--- src/rtl/ddr_cmd_pkg.sv ---
// ============================================================================
// Module : ddr_cmd_pkg
// Brief  : Command encodings, pin patterns and counter sizing for the DDR3
//          command issue stage.
// Rev    : 1.0
// ============================================================================
`default_nettype none

`ifndef MEM_ROW_WIDTH
`define MEM_ROW_WIDTH 14
`endif
`ifndef MEM_BA_WIDTH
`define MEM_BA_WIDTH 3
`endif

package ddr_cmd_pkg;

    typedef enum logic [2:0] {
        CMD_NOP = 3'd0,
        CMD_ACT = 3'd1,
        CMD_RD  = 3'd2,
        CMD_WR  = 3'd3,
        CMD_PRE = 3'd4,
        CMD_REF = 3'd5,
        CMD_MRS = 3'd6
    } ddr_cmd_e;

    typedef enum logic {
        BANK_IDLE   = 1'b0,
        BANK_ACTIVE = 1'b1
    } bank_state_e;

    // {cs_n, ras_n, cas_n, we_n}
    localparam logic [3:0] PIN_DESEL = 4'b1111;
    localparam logic [3:0] PIN_NOP   = 4'b0111;
    localparam logic [3:0] PIN_ACT   = 4'b0011;
    localparam logic [3:0] PIN_RD    = 4'b0101;
    localparam logic [3:0] PIN_WR    = 4'b0100;
    localparam logic [3:0] PIN_PRE   = 4'b0010;
    localparam logic [3:0] PIN_REF   = 4'b0001;
    localparam logic [3:0] PIN_MRS   = 4'b0000;

    function automatic int imax(input int x, input int y);
        return (x > y) ? x : y;
    endfunction

    function automatic int cnt_width(input int t_max);
        return $clog2(t_max) + 1;
    endfunction

    function automatic logic [3:0] cmd_pins(input ddr_cmd_e cmd);
        case (cmd)
            CMD_ACT: return PIN_ACT;
            CMD_RD:  return PIN_RD;
            CMD_WR:  return PIN_WR;
            CMD_PRE: return PIN_PRE;
            CMD_REF: return PIN_REF;
            CMD_MRS: return PIN_MRS;
            default: return PIN_NOP;
        endcase
    endfunction

endpackage

`default_nettype wire

--- src/rtl/ddr_bank_timer.sv ---
// ============================================================================
// Module : ddr_bank_timer
// Brief  : One bank's IDLE/ACTIVE state with its tRCD, tRAS and tRP counters.
// Rev    : 1.0
// ============================================================================
`default_nettype none

module ddr_bank_timer
    import ddr_cmd_pkg::*;
#(
    parameter int CW    = 7,
    parameter int T_RCD = 5,
    parameter int T_RP  = 5,
    parameter int T_RAS = 15
) (
    input  logic ck_t,
    input  logic reset,
    input  logic act,
    input  logic pre,
    output logic can_act,
    output logic can_col,
    output logic can_pre,
    output logic is_active
);

    bank_state_e   r_state;
    logic [CW-1:0] r_rcd;
    logic [CW-1:0] r_ras;
    logic [CW-1:0] r_rp;

    always_ff @(posedge ck_t) begin
        if (reset) begin
            r_state <= BANK_IDLE;
            r_rcd   <= '0;
            r_ras   <= '0;
            r_rp    <= '0;
        end else begin
            if (r_rcd != '0) r_rcd <= r_rcd - 1'b1;
            if (r_ras != '0) r_ras <= r_ras - 1'b1;
            if (r_rp  != '0) r_rp  <= r_rp  - 1'b1;
            if (act) begin
                r_state <= BANK_ACTIVE;
                r_rcd   <= CW'(T_RCD - 1);
                r_ras   <= CW'(T_RAS - 1);
            end else if (pre) begin
                r_state <= BANK_IDLE;
                r_rp    <= CW'(T_RP - 1);
            end
        end
    end

    assign is_active = (r_state == BANK_ACTIVE);
    assign can_act   = (r_state == BANK_IDLE) && (r_rp == '0);
    assign can_col   = (r_state == BANK_ACTIVE) && (r_rcd == '0);
    assign can_pre   = (r_ras == '0);

endmodule

`default_nettype wire

--- src/rtl/ddr_cmd_issuer.sv ---
// ============================================================================
// Module : ddr_cmd_issuer
// Brief  : DDR3 command issue stage: bank tracking, timing checks, pin drive.
// Rev    : 1.0
// ============================================================================
`default_nettype none

module ddr_cmd_issuer
    import ddr_cmd_pkg::*;
#(
    parameter int ROW_W        = `MEM_ROW_WIDTH,
    parameter int BA_W         = `MEM_BA_WIDTH,
    parameter int T_RCD        = 5,
    parameter int T_RP         = 5,
    parameter int T_RAS        = 15,
    parameter int T_CCD        = 4,
    parameter int T_RFC        = 44,
    parameter int T_MRD        = 4,
    parameter int INIT_CKE_LOW = 8,
    parameter int ODT_LEN      = 6
) (
    input  logic             ck_t,
    input  logic             reset,
    input  logic             req_valid,
    output logic             req_ready,
    input  ddr_cmd_e         req_cmd,
    input  logic [BA_W-1:0]  req_ba,
    input  logic [ROW_W-1:0] req_addr,
    output logic             cke,
    output logic             cs_n,
    output logic             ras_n,
    output logic             cas_n,
    output logic             we_n,
    output logic [ROW_W-1:0] a,
    output logic [BA_W-1:0]  ba,
    output logic             odt,
    output logic             err_illegal
);

    localparam int NUM_BANKS = 2 ** BA_W;
    localparam int T_MAX = imax(imax(imax(T_RCD, T_RP), imax(T_RAS, T_CCD)),
                                imax(imax(T_RFC, T_MRD), imax(INIT_CKE_LOW, ODT_LEN)));
    localparam int CW = cnt_width(T_MAX);

    logic [CW-1:0]    r_ccd, r_rfc, r_mrd, r_init_cnt, r_odt_cnt;
    logic             r_init_done, r_cke, r_odt, r_err;
    logic [3:0]       r_pins;
    logic [ROW_W-1:0] r_a;
    logic [BA_W-1:0]  r_ba;

    logic [NUM_BANKS-1:0] w_act, w_pre, w_can_act, w_can_col, w_can_pre, w_is_active;
    logic w_legal, w_timing_ok, w_fire, w_issue, w_pre_all;
    logic w_all_idle, w_all_rp_ok, w_pre_all_ok;

    assign w_pre_all    = req_addr[10];
    assign w_all_idle   = ~|w_is_active;
    assign w_all_rp_ok  = &w_can_act;
    assign w_pre_all_ok = &(~w_is_active | w_can_pre);

    always_comb begin
        w_legal     = 1'b0;
        w_timing_ok = 1'b0;
        case (req_cmd)
            CMD_NOP: begin
                w_legal     = 1'b1;
                w_timing_ok = 1'b1;
            end
            CMD_ACT: begin
                w_legal     = !w_is_active[req_ba];
                w_timing_ok = w_can_act[req_ba];
            end
            CMD_RD, CMD_WR: begin
                w_legal     = w_is_active[req_ba];
                w_timing_ok = w_can_col[req_ba] && (r_ccd == '0);
            end
            CMD_PRE: begin
                w_legal     = 1'b1;
                w_timing_ok = w_pre_all ? w_pre_all_ok : w_can_pre[req_ba];
            end
            CMD_REF: begin
                w_legal     = w_all_idle;
                w_timing_ok = w_all_rp_ok;
            end
            CMD_MRS: begin
                w_legal     = w_all_idle;
                w_timing_ok = 1'b1;
            end
            default: begin
                w_legal     = 1'b0;
                w_timing_ok = 1'b0;
            end
        endcase
    end

    // Illegal commands are swallowed only once all global gaps have elapsed.
    assign req_ready = r_init_done &&
                       ((req_cmd == CMD_NOP) ||
                        ((r_rfc == '0) && (r_mrd == '0) &&
                         (w_legal ? w_timing_ok : (r_ccd == '0))));
    assign w_fire  = req_valid && req_ready;
    assign w_issue = w_fire && w_legal && (req_cmd != CMD_NOP);

    for (genvar i = 0; i < NUM_BANKS; i++) begin : g_bank
        assign w_act[i] = w_issue && (req_cmd == CMD_ACT) && (req_ba == BA_W'(i));
        assign w_pre[i] = w_issue && (req_cmd == CMD_PRE) && (w_pre_all || (req_ba == BA_W'(i)));

        ddr_bank_timer #(
            .CW    (CW),
            .T_RCD (T_RCD),
            .T_RP  (T_RP),
            .T_RAS (T_RAS)
        ) u_bank (
            .ck_t      (ck_t),
            .reset     (reset),
            .act       (w_act[i]),
            .pre       (w_pre[i]),
            .can_act   (w_can_act[i]),
            .can_col   (w_can_col[i]),
            .can_pre   (w_can_pre[i]),
            .is_active (w_is_active[i])
        );
    end

    always_ff @(posedge ck_t) begin
        if (reset) begin
            r_init_cnt  <= '0;
            r_init_done <= 1'b0;
            r_cke       <= 1'b0;
            r_pins      <= PIN_DESEL;
            r_a         <= '0;
            r_ba        <= '0;
            r_odt       <= 1'b0;
            r_odt_cnt   <= '0;
            r_err       <= 1'b0;
            r_ccd       <= '0;
            r_rfc       <= '0;
            r_mrd       <= '0;
        end else begin
            r_err <= 1'b0;
            if (!r_init_done) begin
                if (r_init_cnt == CW'(INIT_CKE_LOW - 1)) begin
                    r_init_done <= 1'b1;
                    r_cke       <= 1'b1;
                    r_pins      <= PIN_NOP;
                end else begin
                    r_init_cnt <= r_init_cnt + 1'b1;
                end
            end else begin
                r_pins <= PIN_NOP;
                if (w_issue) begin
                    r_pins <= cmd_pins(req_cmd);
                    r_a    <= req_addr;
                    r_ba   <= req_ba;
                end
                r_err <= w_fire && !w_legal;
            end

            if (w_issue && (req_cmd == CMD_RD || req_cmd == CMD_WR)) r_ccd <= CW'(T_CCD - 1);
            else if (r_ccd != '0)                                    r_ccd <= r_ccd - 1'b1;
            if (w_issue && req_cmd == CMD_REF) r_rfc <= CW'(T_RFC - 1);
            else if (r_rfc != '0)              r_rfc <= r_rfc - 1'b1;
            if (w_issue && req_cmd == CMD_MRS) r_mrd <= CW'(T_MRD - 1);
            else if (r_mrd != '0)              r_mrd <= r_mrd - 1'b1;

            // odt window counts the cycles remaining after the current one.
            if (w_issue && req_cmd == CMD_WR) begin
                r_odt     <= 1'b1;
                r_odt_cnt <= CW'(ODT_LEN - 1);
            end else if (r_odt_cnt != '0) begin
                r_odt     <= 1'b1;
                r_odt_cnt <= r_odt_cnt - 1'b1;
            end else begin
                r_odt <= 1'b0;
            end
        end
    end

    assign cke                      = r_cke;
    assign {cs_n, ras_n, cas_n, we_n} = r_pins;
    assign a                        = r_a;
    assign ba                       = r_ba;
    assign odt                      = r_odt;
    assign err_illegal              = r_err;

endmodule

`default_nettype wire

--- config.mk ---
export PLATFORM = ihp-sg13g2
export DESIGN_NAME = ddr_cmd_issuer
export DESIGN_NICKNAME = d
export VERILOG_FILES = /design/src/rtl/ddr_cmd_pkg.sv /design/src/rtl/ddr_bank_timer.sv /design/src/rtl/ddr_cmd_issuer.sv
export SDC_FILE = /design/constraint.sdc
export NUM_CORES = 1
export LEC_CHECK = 0
export ABC_AREA = 1
export BUFFER_PORTS_ARGS = -buffer_cell sg13g2_buf_2
export CORE_MARGIN = 18
export CORE_UTILIZATION = 26
export CTS_CLUSTER_DIAMETER = 100
export DETAILED_ROUTE_END_ITERATION = 7
export HOLD_SLACK_MARGIN = 0.03
export PLACE_DENSITY = 0.38
export SYNTH_ARGS = -nofsm -noshare
export SYNTH_HDL_FRONTEND = slang
export SYNTH_SLANG_ARGS = --single-unit
--- constraint.sdc ---
create_clock -name ck_t -period 5.59 [get_ports ck_t]
set_input_delay 0.2795 -clock ck_t [delete_from_list [all_inputs] [get_ports ck_t]]
set_output_delay 0.2795 -clock ck_t [all_outputs]
set_load 0.01 [all_outputs]
==> results.txt, run 1 <==
----------------------------------------------------
[Floorplan]
  Height of the die ... 323 um
  Initial core utilization ... 0.264
  Number of well taps ... 0
  Placement row count ... 75
  Die span in x ... approximately 320 um
  Floorplan Core Area ... 81200 sq um
  Number of top-level design ports ... 48
  Total Die Area ... 104000 sq um

[Place]
  Placer's final routability congestion estimate ... between 0.4 and 0.5
  Cell count after placement ... 1599
  Estimated wirelength of the detail-placed design ... 28100 um
  Placed standard-cell area ... 23300 sq um
  Count of input and output buffers ... 47

[Power and ir drop]
  Leakage ... approximately 3600 nW
  Peak supply drop ... a little under 3 mV
  Power density over cell area ... around 260 nW/um^2

[Clock tree]
  Number of buffers added for setup after CTS ... 0
  H-tree lvl count ... 3
  Cts hold-fix bufs ... 0
  CTS tree ... built
  Clock buffer depth ... 3
  Post-CTS clock slew at the launch and capture registers of the worst setup and hold paths ... 0.03 ns
  Worst skew pair latency ... 0.26 ns
  Clock Tree Root ... sg13g2_buf_16
  Number of CTS-inserted buffers ... 39
  Resized cells post-CTS ... 0
  Count of clock tree sinks ... 236

[Routing]
  ANT nets after route ... 0
  Drt wl/cell ... 22.3 um
  Final wirelength ... 36700 um
  DRC marker count from the first detailed-route iteration ... 247
  Vias ... 8370
  Total iterations of the first detailed-routing run ... 4
  Drc violations ... 0
  Via count normalized by instance count ... about 5

[Timing]
  Least-Margin Pin Slew ... 0.661 ns
  Final Cycle Share ... 0.497
  RSZ-0062 raised after global routing ... false
  Number of max-fanout violations in the final report ... 0
  Hold Violations, Final ... 0
  Tightest hold margin ... 0.204 ns
  Clock tree skew after final layout ... 0.00682 ns
  Final worst path period need ... 2.78 ns
  Total negative slack ... 0 ns
  Final setup violation count ... 0
  Max-slew violation count ... 0
  Remaining max-slew budget at the tightest pin ... 0.736
  Max frequency ... 360 MHz

[Synth]
  Average size of a mapped cell ... 16.2 sq um
  Number of different library cells in the post-synthesis netlist ... 33
  Primary FF master, synth ... sg13g2_dfrbpq_1
  Number of warnings printed during yosys synthesis ... 1
  Sequential fraction of the synthesis area ... 0.539
  Gate count of the mapped netlist ... 1324
  Netlist area before placement ... roughly 21000 sq um
  #FFs+latches synth ... about 240

[Worst hold path]
  Class of the most critical hold timing path ... in -> reg

[Critical path]
  Worst EP arrival ... around 2.9 ns
  Classification of the worst setup path ... reg -> reg
  Sort of element at the start of the critical path ... flop
  Maximum fanout along the worst path ... 8
  Critical Path Sink Type ... flop
  Endpoint required time on the critical path ... around 5.7 ns

[Final layout]
  Fraction of layout cells with a size suffix above 1 ... 0.157
  Antenna diode count ... 0
  Post-route non-filler standard cell count ... 1642
  Final non-filler cell area ... 25200 sq um
  Final net count ... 1663
  Area delta synth->final ... 17.5%
  Final Util ... 0.310

[GRT]
  Pin count of the biggest net entering global routing ... 9
  Total routing usage reported by global routing ... 0.0472
  Final global-route overflow total ... 0
  Number of antenna violations at the first check in global routing ... 0
  Via count of the first global-routing pass ... 9028
  Wire length of the first global-routing pass ... 57700 um

[Run status]
  Outcome ... completed

[Run]
  Max-Cap Viols ... 0

----------------------------------------------------
-- sequential cells by signal, indices dropped and copies added (netlist names) --
| signal | cells |
|---|---|
| g_bank.u_bank.r_ras | 56 |
| g_bank.u_bank.r_rcd | 56 |
| g_bank.u_bank.r_rp | 56 |
| a | 14 |
| g_bank.u_bank.is_active | 8 |
| r_ccd | 7 |
| r_init_cnt | 7 |
| r_mrd | 7 |
| r_odt_cnt | 7 |
| r_rfc | 7 |
| r_pins | 4 |
| ba | 3 |
| cke | 1 |
| err_illegal | 1 |
| odt | 1 |
| r_init_done | 1 |
-- per-layer routing --
metal	track usage	routed length, um	vias up
Metal2	0.105	19000	3572
Metal4	0	210	0
Metal1	-	-	4772
Metal5	0	0	-
Metal3	0.0854	17400	26
-- report_power, final --
group          internal (mW)  switching (mW)  total (mW)
clock                   1.08           0.541        1.63
sequential              2.96           0.181        3.14
combinational          0.759           0.961        1.72
-- stage by stage --
step	power (mW)	setup slack, ns
after floorplan	4.57	3.68
after global placement	4.92	2.49
after detailed placement	4.91	2.48
after CTS	6.58	2.69
after global routing	6.90	2.33
final	6.49	2.81
-- cells by family (layout without fill, tap and decap cells) --
| logic type | count (synthesis) | count (layout) | share of synthesized area |
|---|---|---|---|
| other | 1 | 236 | 0.000338 |
| AND/OR/NAND/NOR | 688 | 688 | 0.285 |
| AO/OA/AOI/OAI | 144 | 144 | 0.0616 |
| XOR/XNOR | 76 | 76 | 0.0515 |
| buffers and inverters | 179 | 262 | 0.0621 |
| flip-flops | 236 | 236 | 0.539 |
-- synth_stat cells, drive strengths merged (23+ instances only) --
library cell / instances / share of area
nor2: 307 / 0.12
dfrbpq: 236 / 0.54
inv: 137 / 0.037
nand2: 134 / 0.048
a21oi: 112 / 0.048
nor3: 68 / 0.031
nor2b: 56 / 0.028
xnor2: 53 / 0.036
nand3: 45 / 0.019
buf: 42 / 0.025
nand2b: 28 / 0.013
o21ai: 28 / 0.012
xor2: 23 / 0.016
-- worst max-delay path: stages (launching register included) --
cell             delay [ns]
sg13g2_dfrbpq_1        0.19
sg13g2_nor2_1          0.07
sg13g2_nand3_1         0.11
sg13g2_nor2_1          0.17
sg13g2_nand3_1         0.29
sg13g2_nand2_1         0.09
sg13g2_nand2_1         0.07
sg13g2_nor3_2          0.09
sg13g2_nand2_1         0.07
sg13g2_nand2_1         0.07
sg13g2_a21oi_2         0.06
sg13g2_nand2_2         0.05
sg13g2_nand2_2         0.05
sg13g2_nand2_2         0.03
sg13g2_nand3_1         0.11
sg13g2_nor2b_2         0.15
sg13g2_buf_1           0.17
sg13g2_nand2_2         0.24
sg13g2_nor2b_2         0.18
sg13g2_inv_4           0.07
sg13g2_nand2_2         0.09
sg13g2_buf_1           0.20
sg13g2_nor2b_2         0.06
-- worst paths after layout --
kind	slack (ns)	depth (start not counted)	end	start
setup / recovery	2.81	22	g_bank[0].u_bank.r_ras[5]	g_bank[4].u_bank.r_ras[1]
hold / removal	0.20	3	a[7]	req_addr[7]
setup reg to reg	2.81	22	g_bank[0].u_bank.r_ras[5]	g_bank[4].u_bank.r_ras[1]
hold reg to reg	0.28	2	r_odt_cnt[6]	r_odt_cnt[6]
-- layout make-up --
type                    count  area, sq um
repair buffers             82          680
tie cells                 236         1710
flip-flops and latches    236        11600
inverters                 137          800
clock buffers              42         1880
multi-input cells         908         8540
fillers                  5493        56100
clock inverters             1         5.44
-- cells in the final DEF, fill, tap and decap left out, types with 5 or more instances in the layout --
master,synthesis,layout
sg13g2_a21oi_1,111,111
sg13g2_nor2_2,100,100
sg13g2_nor3_2,8,8
sg13g2_and2_1,17,17
sg13g2_nand2_1,116,116
sg13g2_inv_1,125,126
sg13g2_nand2b_1,25,25
sg13g2_buf_1,22,35
sg13g2_buf_16,0,41
sg13g2_and3_1,8,8
sg13g2_dfrbpq_1,236,236
sg13g2_or2_1,5,5
sg13g2_nor2_1,207,207
sg13g2_nand3_1,45,45
sg13g2_o21ai_1,28,28
sg13g2_xor2_1,23,23
sg13g2_nor2b_1,30,30
sg13g2_buf_2,5,47
sg13g2_nand3b_1,7,7
sg13g2_nor3_1,60,60
sg13g2_nand4_1,11,11
sg13g2_inv_4,9,9
sg13g2_nand2_2,18,18
sg13g2_nor2b_2,26,26
sg13g2_tiehi,1,236
sg13g2_xnor2_1,53,53
Power figures use the tool's default switching activity.
==> run 2, diff against run 1 <==
--- a/config.mk
+++ b/config.mk
@@ -12,7 +12,7 @@
 export CTS_CLUSTER_DIAMETER = 100
 export DETAILED_ROUTE_END_ITERATION = 7
 export HOLD_SLACK_MARGIN = 0.03
-export PLACE_DENSITY = 0.38
+export PLACE_DENSITY = 0.39
 export SYNTH_ARGS = -nofsm -noshare
 export SYNTH_HDL_FRONTEND = slang
 export SYNTH_SLANG_ARGS = --single-unit
==> constraint.sdc (replaced) <==
create_clock -name ck_t -period 2.52 [get_ports ck_t]
set_input_delay 0.126 -clock ck_t [delete_from_list [all_inputs] [get_ports ck_t]]
set_output_delay 0.126 -clock ck_t [all_outputs]
set_load 0.01 [all_outputs]
==> run 2 against run 1 <==
Against the previous run:
- worst setup slack lost 2.5 ns
- total power up 130%
- maximum frequency up 23%
- critical endpoint is now g_bank[2].u_bank.r_ras[6]
- sequential share of layout area down 1.3 points
- clock power increased by 120%
- die area unchanged
- utilization increased by 0.92 points
- sequential power rose by 120%
- hold slack worse by 0.12 ns
- highest routed layer unchanged
- via count up 2.2%
==> results.txt, run 2 (synthesis results as in run 1) <==
----------------------------------------------------
[Floorplan]
  Placement row count ... 75 (unchanged)
  Height of the die ... 323 um (unchanged)
  Number of top-level design ports ... 48 (unchanged)
  Number of well taps ... 0 (unchanged)
  Total Die Area ... 104000 sq um (unchanged)
  Floorplan Core Area ... 81200 sq um (unchanged)
  Initial core utilization ... 0.264 (unchanged)
  Die span in x ... 323 um (unchanged)

[GRT]
  Total routing usage reported by global routing ... 0.0474 (+0.000209)
  Final global-route overflow total ... 0 (unchanged)
  Wire length of the first global-routing pass ... 58300 um (+0.92%)
  Pin count of the biggest net entering global routing ... 9 (unchanged)
  Number of antenna violations at the first check in global routing ... 0 (unchanged)
  Via count of the first global-routing pass ... 9139 (+1.2%)

[Clock tree]
  Worst skew pair latency ... 0.27 ns (about the same)
  H-tree lvl count ... 3 (unchanged)
  Number of CTS-inserted buffers ... 40 (+2.6%)
  Post-CTS clock slew at the launch and capture registers of the worst setup and hold paths ... 0.02 ns (about the same)
  Count of clock tree sinks ... 236 (unchanged)
  CTS tree ... built
  Clock buffer depth ... 3 (unchanged)
  Clock Tree Root ... sg13g2_buf_16

[Place]
  Placer's final routability congestion estimate ... 0.474 (+2.8%)
  Estimated wirelength of the detail-placed design ... 28100 um (about the same)
  Count of input and output buffers ... 47 (unchanged)

[Timing]
  Number of max-fanout violations in the final report ... 0 (unchanged)
  Remaining max-slew budget at the tightest pin ... 0.888 (+0.152)
  Total negative slack ... 0 ns (unchanged)
  Least-Margin Pin Slew ... 0.281 ns (-0.380 ns)
  Clock tree skew after final layout ... 0.00634 ns (-0.000476 ns)
  Hold Violations, Final ... 0 (unchanged)
  Final worst path period need ... 2.25 ns (-0.528 ns)
  Max-slew violation count ... 0 (unchanged)
  Final setup violation count ... 0 (unchanged)
  Final Cycle Share ... 0.893 (+0.396)
  RSZ-0062 raised after global routing ... false
  Max frequency ... 445 MHz (+23%)

[Final layout]
  Antenna diode count ... 0 (unchanged)
  Final net count ... 1723 (+3.6%)
  Fraction of layout cells with a size suffix above 1 ... 0.167 (+0.0108)
  Registers with the highest flip-flop counts ... g_bank.u_bank.r_ras x56, g_bank.u_bank.r_rcd x56, g_bank.u_bank.r_rp x56
  Final Util ... 0.319 (+0.00916)
  Area delta synth->final ... 20.9%
  Commonest non-fill, non-tap cells in the layout ... sg13g2_dfrbpq_1 (236), sg13g2_tiehi (236), sg13g2_nor2_1 (204)

[Routing]
  Wl on Metal2 ... 19700 um (+3.7%)
  Metal3 wire length ... 17000 um (-2.8%)
  Via count normalized by instance count ... 5.02 (-1.5%)
  ANT nets after route ... 0 (unchanged)
  Vias ... 8551 (+2.2%)
  Drc violations ... 0 (unchanged)
  Total iterations of the first detailed-routing run ... 4 (unchanged)
  Drt wl/cell ... 21.6 um (-3.2%)
  Final wirelength ... 36800 um (+0.35%)
  Wire length on Metal4 ... 126 um (-40%)
  DRC marker count from the first detailed-route iteration ... 216 (-13%)

[Critical path]
  Reg-to-reg critical path startpoint ... g_bank[0].u_bank.r_rp[0]
  CP startpoint ... g_bank[0].u_bank.r_rp[0]
  Worst setup slack for register-to-register paths ... 0.27 ns (-2.54 ns)
  Number of cell instances on the worst register-to-register path ... 22 (unchanged)
  Worst setup endpoint ... g_bank[2].u_bank.r_ras[6]
  Maximum fanout along the worst path ... 8 (unchanged)
  Worst EP arrival ... 2.40 ns (-0.52 ns)
  Sort of element at the start of the critical path ... flop
  Critical Path Sink Type ... flop
  Classification of the worst setup path ... reg -> reg
  Endpoint required time on the critical path ... 2.67 ns (-3.06 ns)
  Capturing point of the worst reg2reg path ... g_bank[2].u_bank.r_ras[6]

[Power and ir drop]
  Part of the total power dissipated in the clock network ... 0.250 (about the same)
  Overall power after layout ... 14.6 mW (+130%)
  Sequential fraction of design power ... 0.477 (-0.007)
  Leakage ... 3570 nW (-0.65%)
  Cell-internal power ... 10.8 mW (+130%)
  Net switching power figure ... 3.80 mW (+130%)
  Peak supply drop ... 7.64 mV (+160%)
  Fraction of power spent switching nets ... 0.260 (+0.000597)
  Relative contribution of combinational cells to total power ... 0.273 (+0.008)
  Power density over cell area ... 564 nW/um^2 (+120%)

[Run status]
  Outcome ... completed

[Worst hold path]
  Class of the most critical hold timing path ... in -> reg

[Run]
  Max-Cap Viols ... 0 (unchanged)

----------------------------------------------------
run 2: cell types whose count changed in the layout (fill, tap and decap cells not counted), sizes merged:
cell         before  now
dlygate4sd3       0   11
inv             138  140
buf             124  172
run 2: cell type report:
type                    count  area, sq um
clock inverters             3         23.6
tie cells                 236         1710
clock buffers              42         1910
inverters                 137          800
multi-input cells         908         8570
fillers                  5390        55300
flip-flops and latches    236        11600
repair buffers            141         1360
run 2: power groups by stage:
stage | clock, mW | sequential [mW] | combinational [mW]
2_1_floorplan | 0 | 6.92 | 3.21
3_3_place_gp | 0 | 7.01 | 3.98
3_5_place_dp | 0 | 7.02 | 3.97
4_1_cts | 3.76 | 6.98 | 4.01
5_1_grt | 3.91 | 7.06 | 4.57
6_report | 3.66 | 6.97 | 3.99
run 2: how the worst min path moves through the flow:
stage	from	endpoint	slack [ns]	cells past startpoint
floorplan	req_valid	err_illegal	0.24	2
finish	reset	a[3]	0.08	2
global route	reset	a[3]	0.05	2
detailed placement	r_odt_cnt[6]	r_odt_cnt[6]	0.27	2
CTS	reset	a[1]	0.04	2
global placement	r_mrd[6]	r_mrd[6]	0.27	2
run 2: metrics by stage:
step,cell area [sq um],hold slack (ns),setup slack (ns),std cells
6_report,25900,0.0827,0.271,1703
3_5_place_dp,23700,0.274,0.00880,1631
3_3_place_gp,23700,0.274,0.0247,1631
2_1_floorplan,23100,0.244,0.624,1559
4_1_cts,25800,0.0390,0.118,1687
5_1_grt,25900,0.0515,0.000909,1703
run 2: critical path: stages (launching register included):
cell and delay [ns]:
sg13g2_dfrbpq_1 0.20, sg13g2_nor2_2 0.08, sg13g2_nand3_1 0.15, sg13g2_nor2_2 0.11
sg13g2_nand2b_2 0.07, sg13g2_nor2_2 0.06, sg13g2_nand2_1 0.07, sg13g2_nor3_1 0.18
sg13g2_nand3_1 0.10, sg13g2_nand2_1 0.06, sg13g2_a21oi_2 0.04, sg13g2_nand2_2 0.05
sg13g2_nand2_2 0.05, sg13g2_nand2_2 0.03, sg13g2_nand3_1 0.12, sg13g2_nor2b_2 0.14
sg13g2_nand2_2 0.06, sg13g2_buf_4 0.12, sg13g2_nor2b_2 0.12, sg13g2_inv_4 0.07
sg13g2_nand2_2 0.06, sg13g2_buf_4 0.15, sg13g2_nor2_2 0.04
run 2: repair_timing:
action | 4_1_cts | 5_1_grt
hold endpoints to repair | 11 | 0
hold buffers | 11 | 0
gates resized for setup | 0 | 8
setup endpoints to repair | 0 | 132
setup buffers | 0 | 16
run 2: metal layers:
metal / global-route usage / share of wire
Metal4: 0 / 0.0034
Metal5: 0 / 0
Metal3: 0.0827 / 0.46
Metal2: 0.109 / 0.54
==> run 3, diff against run 2 <==
--- a/config.mk
+++ b/config.mk
@@ -8,11 +8,11 @@
 export ABC_AREA = 1
 export BUFFER_PORTS_ARGS = -buffer_cell sg13g2_buf_2
 export CORE_MARGIN = 18
-export CORE_UTILIZATION = 26
+export CORE_UTILIZATION = 25
 export CTS_CLUSTER_DIAMETER = 100
 export DETAILED_ROUTE_END_ITERATION = 7
 export HOLD_SLACK_MARGIN = 0.03
-export PLACE_DENSITY = 0.39
+export PLACE_DENSITY = 0.38
 export SYNTH_ARGS = -nofsm -noshare
 export SYNTH_HDL_FRONTEND = slang
 export SYNTH_SLANG_ARGS = --single-unit
==> run 3 against run 2 <==
Against the previous run:
- worst setup slack got worse by 0.048 ns
- utilization decreased by 1.1 points
- via count increased by 1.2%
- largest power group unchanged
- count of clock-buffer cells in the layout increased by 1
- hold slack got worse by 0.0017 ns
- sequential cell count unchanged
- non-clock buffer count increased by 18
- combinational power increased by 5%
==> results.txt, run 3 (synthesis results as in run 1) <==
----------------------------------------------------
[Routing]
  Total iterations of the first detailed-routing run ... 4 (unchanged)
  ANT nets after route ... 0 (unchanged)
  DRC marker count from the first detailed-route iteration ... 246 (+14%)
  Final wirelength ... 38000 um (+3.3%)
  Vias ... 8653 (+1.2%)
  Drc violations ... 0 (unchanged)
  Drt wl/cell ... 22.1 um (+2.2%)
  Via count normalized by instance count ... 5.03 (+0.13%)

[Timing]
  Final Cycle Share ... 0.912 (+0.0192)
  Least-Margin Pin Slew ... 0.564 ns (+0.284 ns)
  Final setup violation count ... 0 (unchanged)
  PnR worst setup slack ... 0.222 ns (-0.0484 ns)
  Final worst path period need ... 2.30 ns (+0.0484 ns)
  Remaining max-slew budget at the tightest pin ... 0.775 (-0.113)
  Max frequency ... 435 MHz (-2.1%)
  Hold Violations, Final ... 0 (unchanged)
  Number of max-fanout violations in the final report ... 0 (unchanged)
  Max-slew violation count ... 0 (unchanged)
  Clock tree skew after final layout ... 0.00520 ns (-0.00114 ns)

[Clock tree]
  H-tree lvl count ... 3 (unchanged)
  Number of CTS-inserted buffers ... 40 (unchanged)
  Post-CTS clock slew at the launch and capture registers of the worst setup and hold paths ... 0.02 ns (about the same)
  Count of clock tree sinks ... 236 (unchanged)
  Clock Tree Root ... sg13g2_buf_16
  Worst skew pair latency ... 0.26 ns (about the same)
  Clock buffer depth ... 3 (unchanged)
  CTS tree ... built

[GRT]
  Total routing usage reported by global routing ... 0.0469 (-0.000527)
  Via count of the first global-routing pass ... 9203 (+0.70%)
  Number of antenna violations at the first check in global routing ... 0 (unchanged)
  Final global-route overflow total ... 0 (unchanged)
  Wire length of the first global-routing pass ... 59600 um (+2.3%)
  Pin count of the biggest net entering global routing ... 9 (unchanged)

[Power and ir drop]
  Relative contribution of combinational cells to total power ... 0.282 (+0.009)
  Part of the total power dissipated in the clock network ... 0.248 (-0.002)
  Cell-internal power ... 11.0 mW (+1.3%)
  Power density over cell area ... 564 nW/um^2 (+0.12%)
  Net switching power figure ... 3.86 mW (+1.4%)
  Sequential fraction of design power ... 0.471 (-0.006)
  Peak supply drop ... 6.80 mV (-11%)
  Leakage ... 3790 nW (+6.1%)
  Fraction of power spent switching nets ... 0.260 (about the same)

[Final layout]
  Most common library cell in the layout ignoring fill and taps ... sg13g2_tiehi
  Fraction of layout cells with a size suffix above 1 ... 0.181 (+0.0139)
  Registers with the highest flip-flop counts ... g_bank.u_bank.r_ras x56, g_bank.u_bank.r_rcd x56, g_bank.u_bank.r_rp x56
  Area delta synth->final ... 22.4%
  Antenna diode count ... 0 (unchanged)
  Commonest non-fill, non-tap cells in the layout ... sg13g2_tiehi (236), sg13g2_dfrbpq_1 (234), sg13g2_nor2_1 (198)
  Final non-filler cell area ... 26300 sq um (+1.2%)
  Final net count ... 1741 (+1.0%)

[Floorplan]
  Placement row count ... 77 (+2.7%)
  Floorplan Core Area ... 85100 sq um (+4.7%)
  Die span in x ... 329 um (+1.8%)
  Number of well taps ... 0 (unchanged)
  Height of the die ... 329 um (+1.8%)
  Total Die Area ... 108000 sq um (+3.6%)
  Initial core utilization ... 0.252 (-0.0119)
  Number of top-level design ports ... 48 (unchanged)

[Place]
  Placed standard-cell area ... 23700 sq um (about the same)
  Post-placement worst setup slack ... -0.202 ns (-0.211 ns)
  Estimated wirelength of the detail-placed design ... 28900 um (+3.0%)
  Count of input and output buffers ... 47 (unchanged)
  Placer's final routability congestion estimate ... 0.462 (-2.4%)

[Critical path]
  Worst EP arrival ... 2.44 ns (+0.04 ns)
  Sort of element at the start of the critical path ... flop
  Critical Path Sink Type ... flop
  Classification of the worst setup path ... reg -> reg
  Endpoint required time on the critical path ... 2.66 ns (about the same)
  Maximum fanout along the worst path ... 8 (unchanged)

[Run]
  Max-Cap Viols ... 0 (unchanged)

[Worst hold path]
  Class of the most critical hold timing path ... in -> reg

[Run status]
  Outcome ... completed

----------------------------------------------------
[run 3: path summary, 6_finish.rpt]
check / from / to / slack, ns / cells after the start
worst max register to register: g_bank[5].u_bank.r_ras[1] / g_bank[3].u_bank.r_rp[1] / 0.22 / 21
worst min register to register: r_odt_cnt[6] / r_odt_cnt[6] / 0.28 / 2
worst max-delay path: g_bank[5].u_bank.r_ras[1] / g_bank[3].u_bank.r_rp[1] / 0.22 / 21
worst min-delay path: req_addr[12] / a[12] / 0.08 / 3
[run 3: area by class of cell]
class / count / area [sq um]
multi-input combinational: 908 / 8630
inverter: 137 / 804
tie: 236 / 1710
clock buffer: 43 / 1930
fill: 5718 / 58800
sequential: 236 / 11600
clock inverter: 2 / 12.7
timing repair buffer: 159 / 1600
[run 3: per-stage QoR]
stage	utilization	power, mW	setup TNS [ns]	std cells	hold WS [ns]
4_1_cts	0.304	14.8	0	1687	0.0363
2_1_floorplan	-	10.1	0	1559	0.244
3_5_place_dp	0.278	11.0	-10.09	1627	0.271
3_3_place_gp	0.278	11.0	-8.85	1627	0.270
5_1_grt	0.309	15.7	-0.0140	1721	0.0605
6_report	0.309	14.8	0	1721	0.0811
[run 3: what timing repair did]
| item | CTS | global route |
|---|---|---|
| setup endpoints to repair | 12 | 129 |
| pin swaps | 1 | 31 |
| gates resized for setup | 0 | 32 |
| gates cloned | 0 | 0 |
| endpoints found under the hold margin | 15 | 0 |
| hold buffers | 13 | 0 |
| setup buffers | 2 | 35 |
[run 3: per-layer routing]
layer,routed length (um),share of wire,up-vias,global-route usage
Metal1,-,-,4917,-
Metal2,20000,0.53,3692,0.108
Metal3,17700,0.47,44,0.0818
Metal4,327,0.0086,0,0
Metal5,0,0,-,0
[run 3: power by group through the flow]
stage          sequential [mW]  clock [mW]  combinational [mW]
2_1_floorplan             6.92           0                3.21
3_3_place_gp              7.01           0                3.97
3_5_place_dp              7.02           0                3.94
4_1_cts                   6.98        3.78                4.00
5_1_grt                   7.06        3.92                4.76
6_report                  6.97        3.67                4.17
[run 3: critical path, cell delays in order, from the launching register on]
cell	delay (ns)
sg13g2_dfrbpq_1	0.20
sg13g2_nor2_2	0.11
sg13g2_nand3b_1	0.14
sg13g2_nor2_1	0.11
sg13g2_nand2b_1	0.11
sg13g2_inv_1	0.11
sg13g2_nor2_1	0.06
sg13g2_nor3_2	0.11
sg13g2_nand2_1	0.07
sg13g2_nand2_1	0.09
sg13g2_a21oi_2	0.08
sg13g2_nand2_2	0.05
sg13g2_nand2_2	0.05
sg13g2_nand2_2	0.03
sg13g2_nand3_1	0.13
sg13g2_nor2b_2	0.10
sg13g2_buf_8	0.11
sg13g2_buf_2	0.10
sg13g2_nand3_1	0.18
sg13g2_nand3_1	0.10
sg13g2_buf_2	0.12
sg13g2_nor2_1	0.04
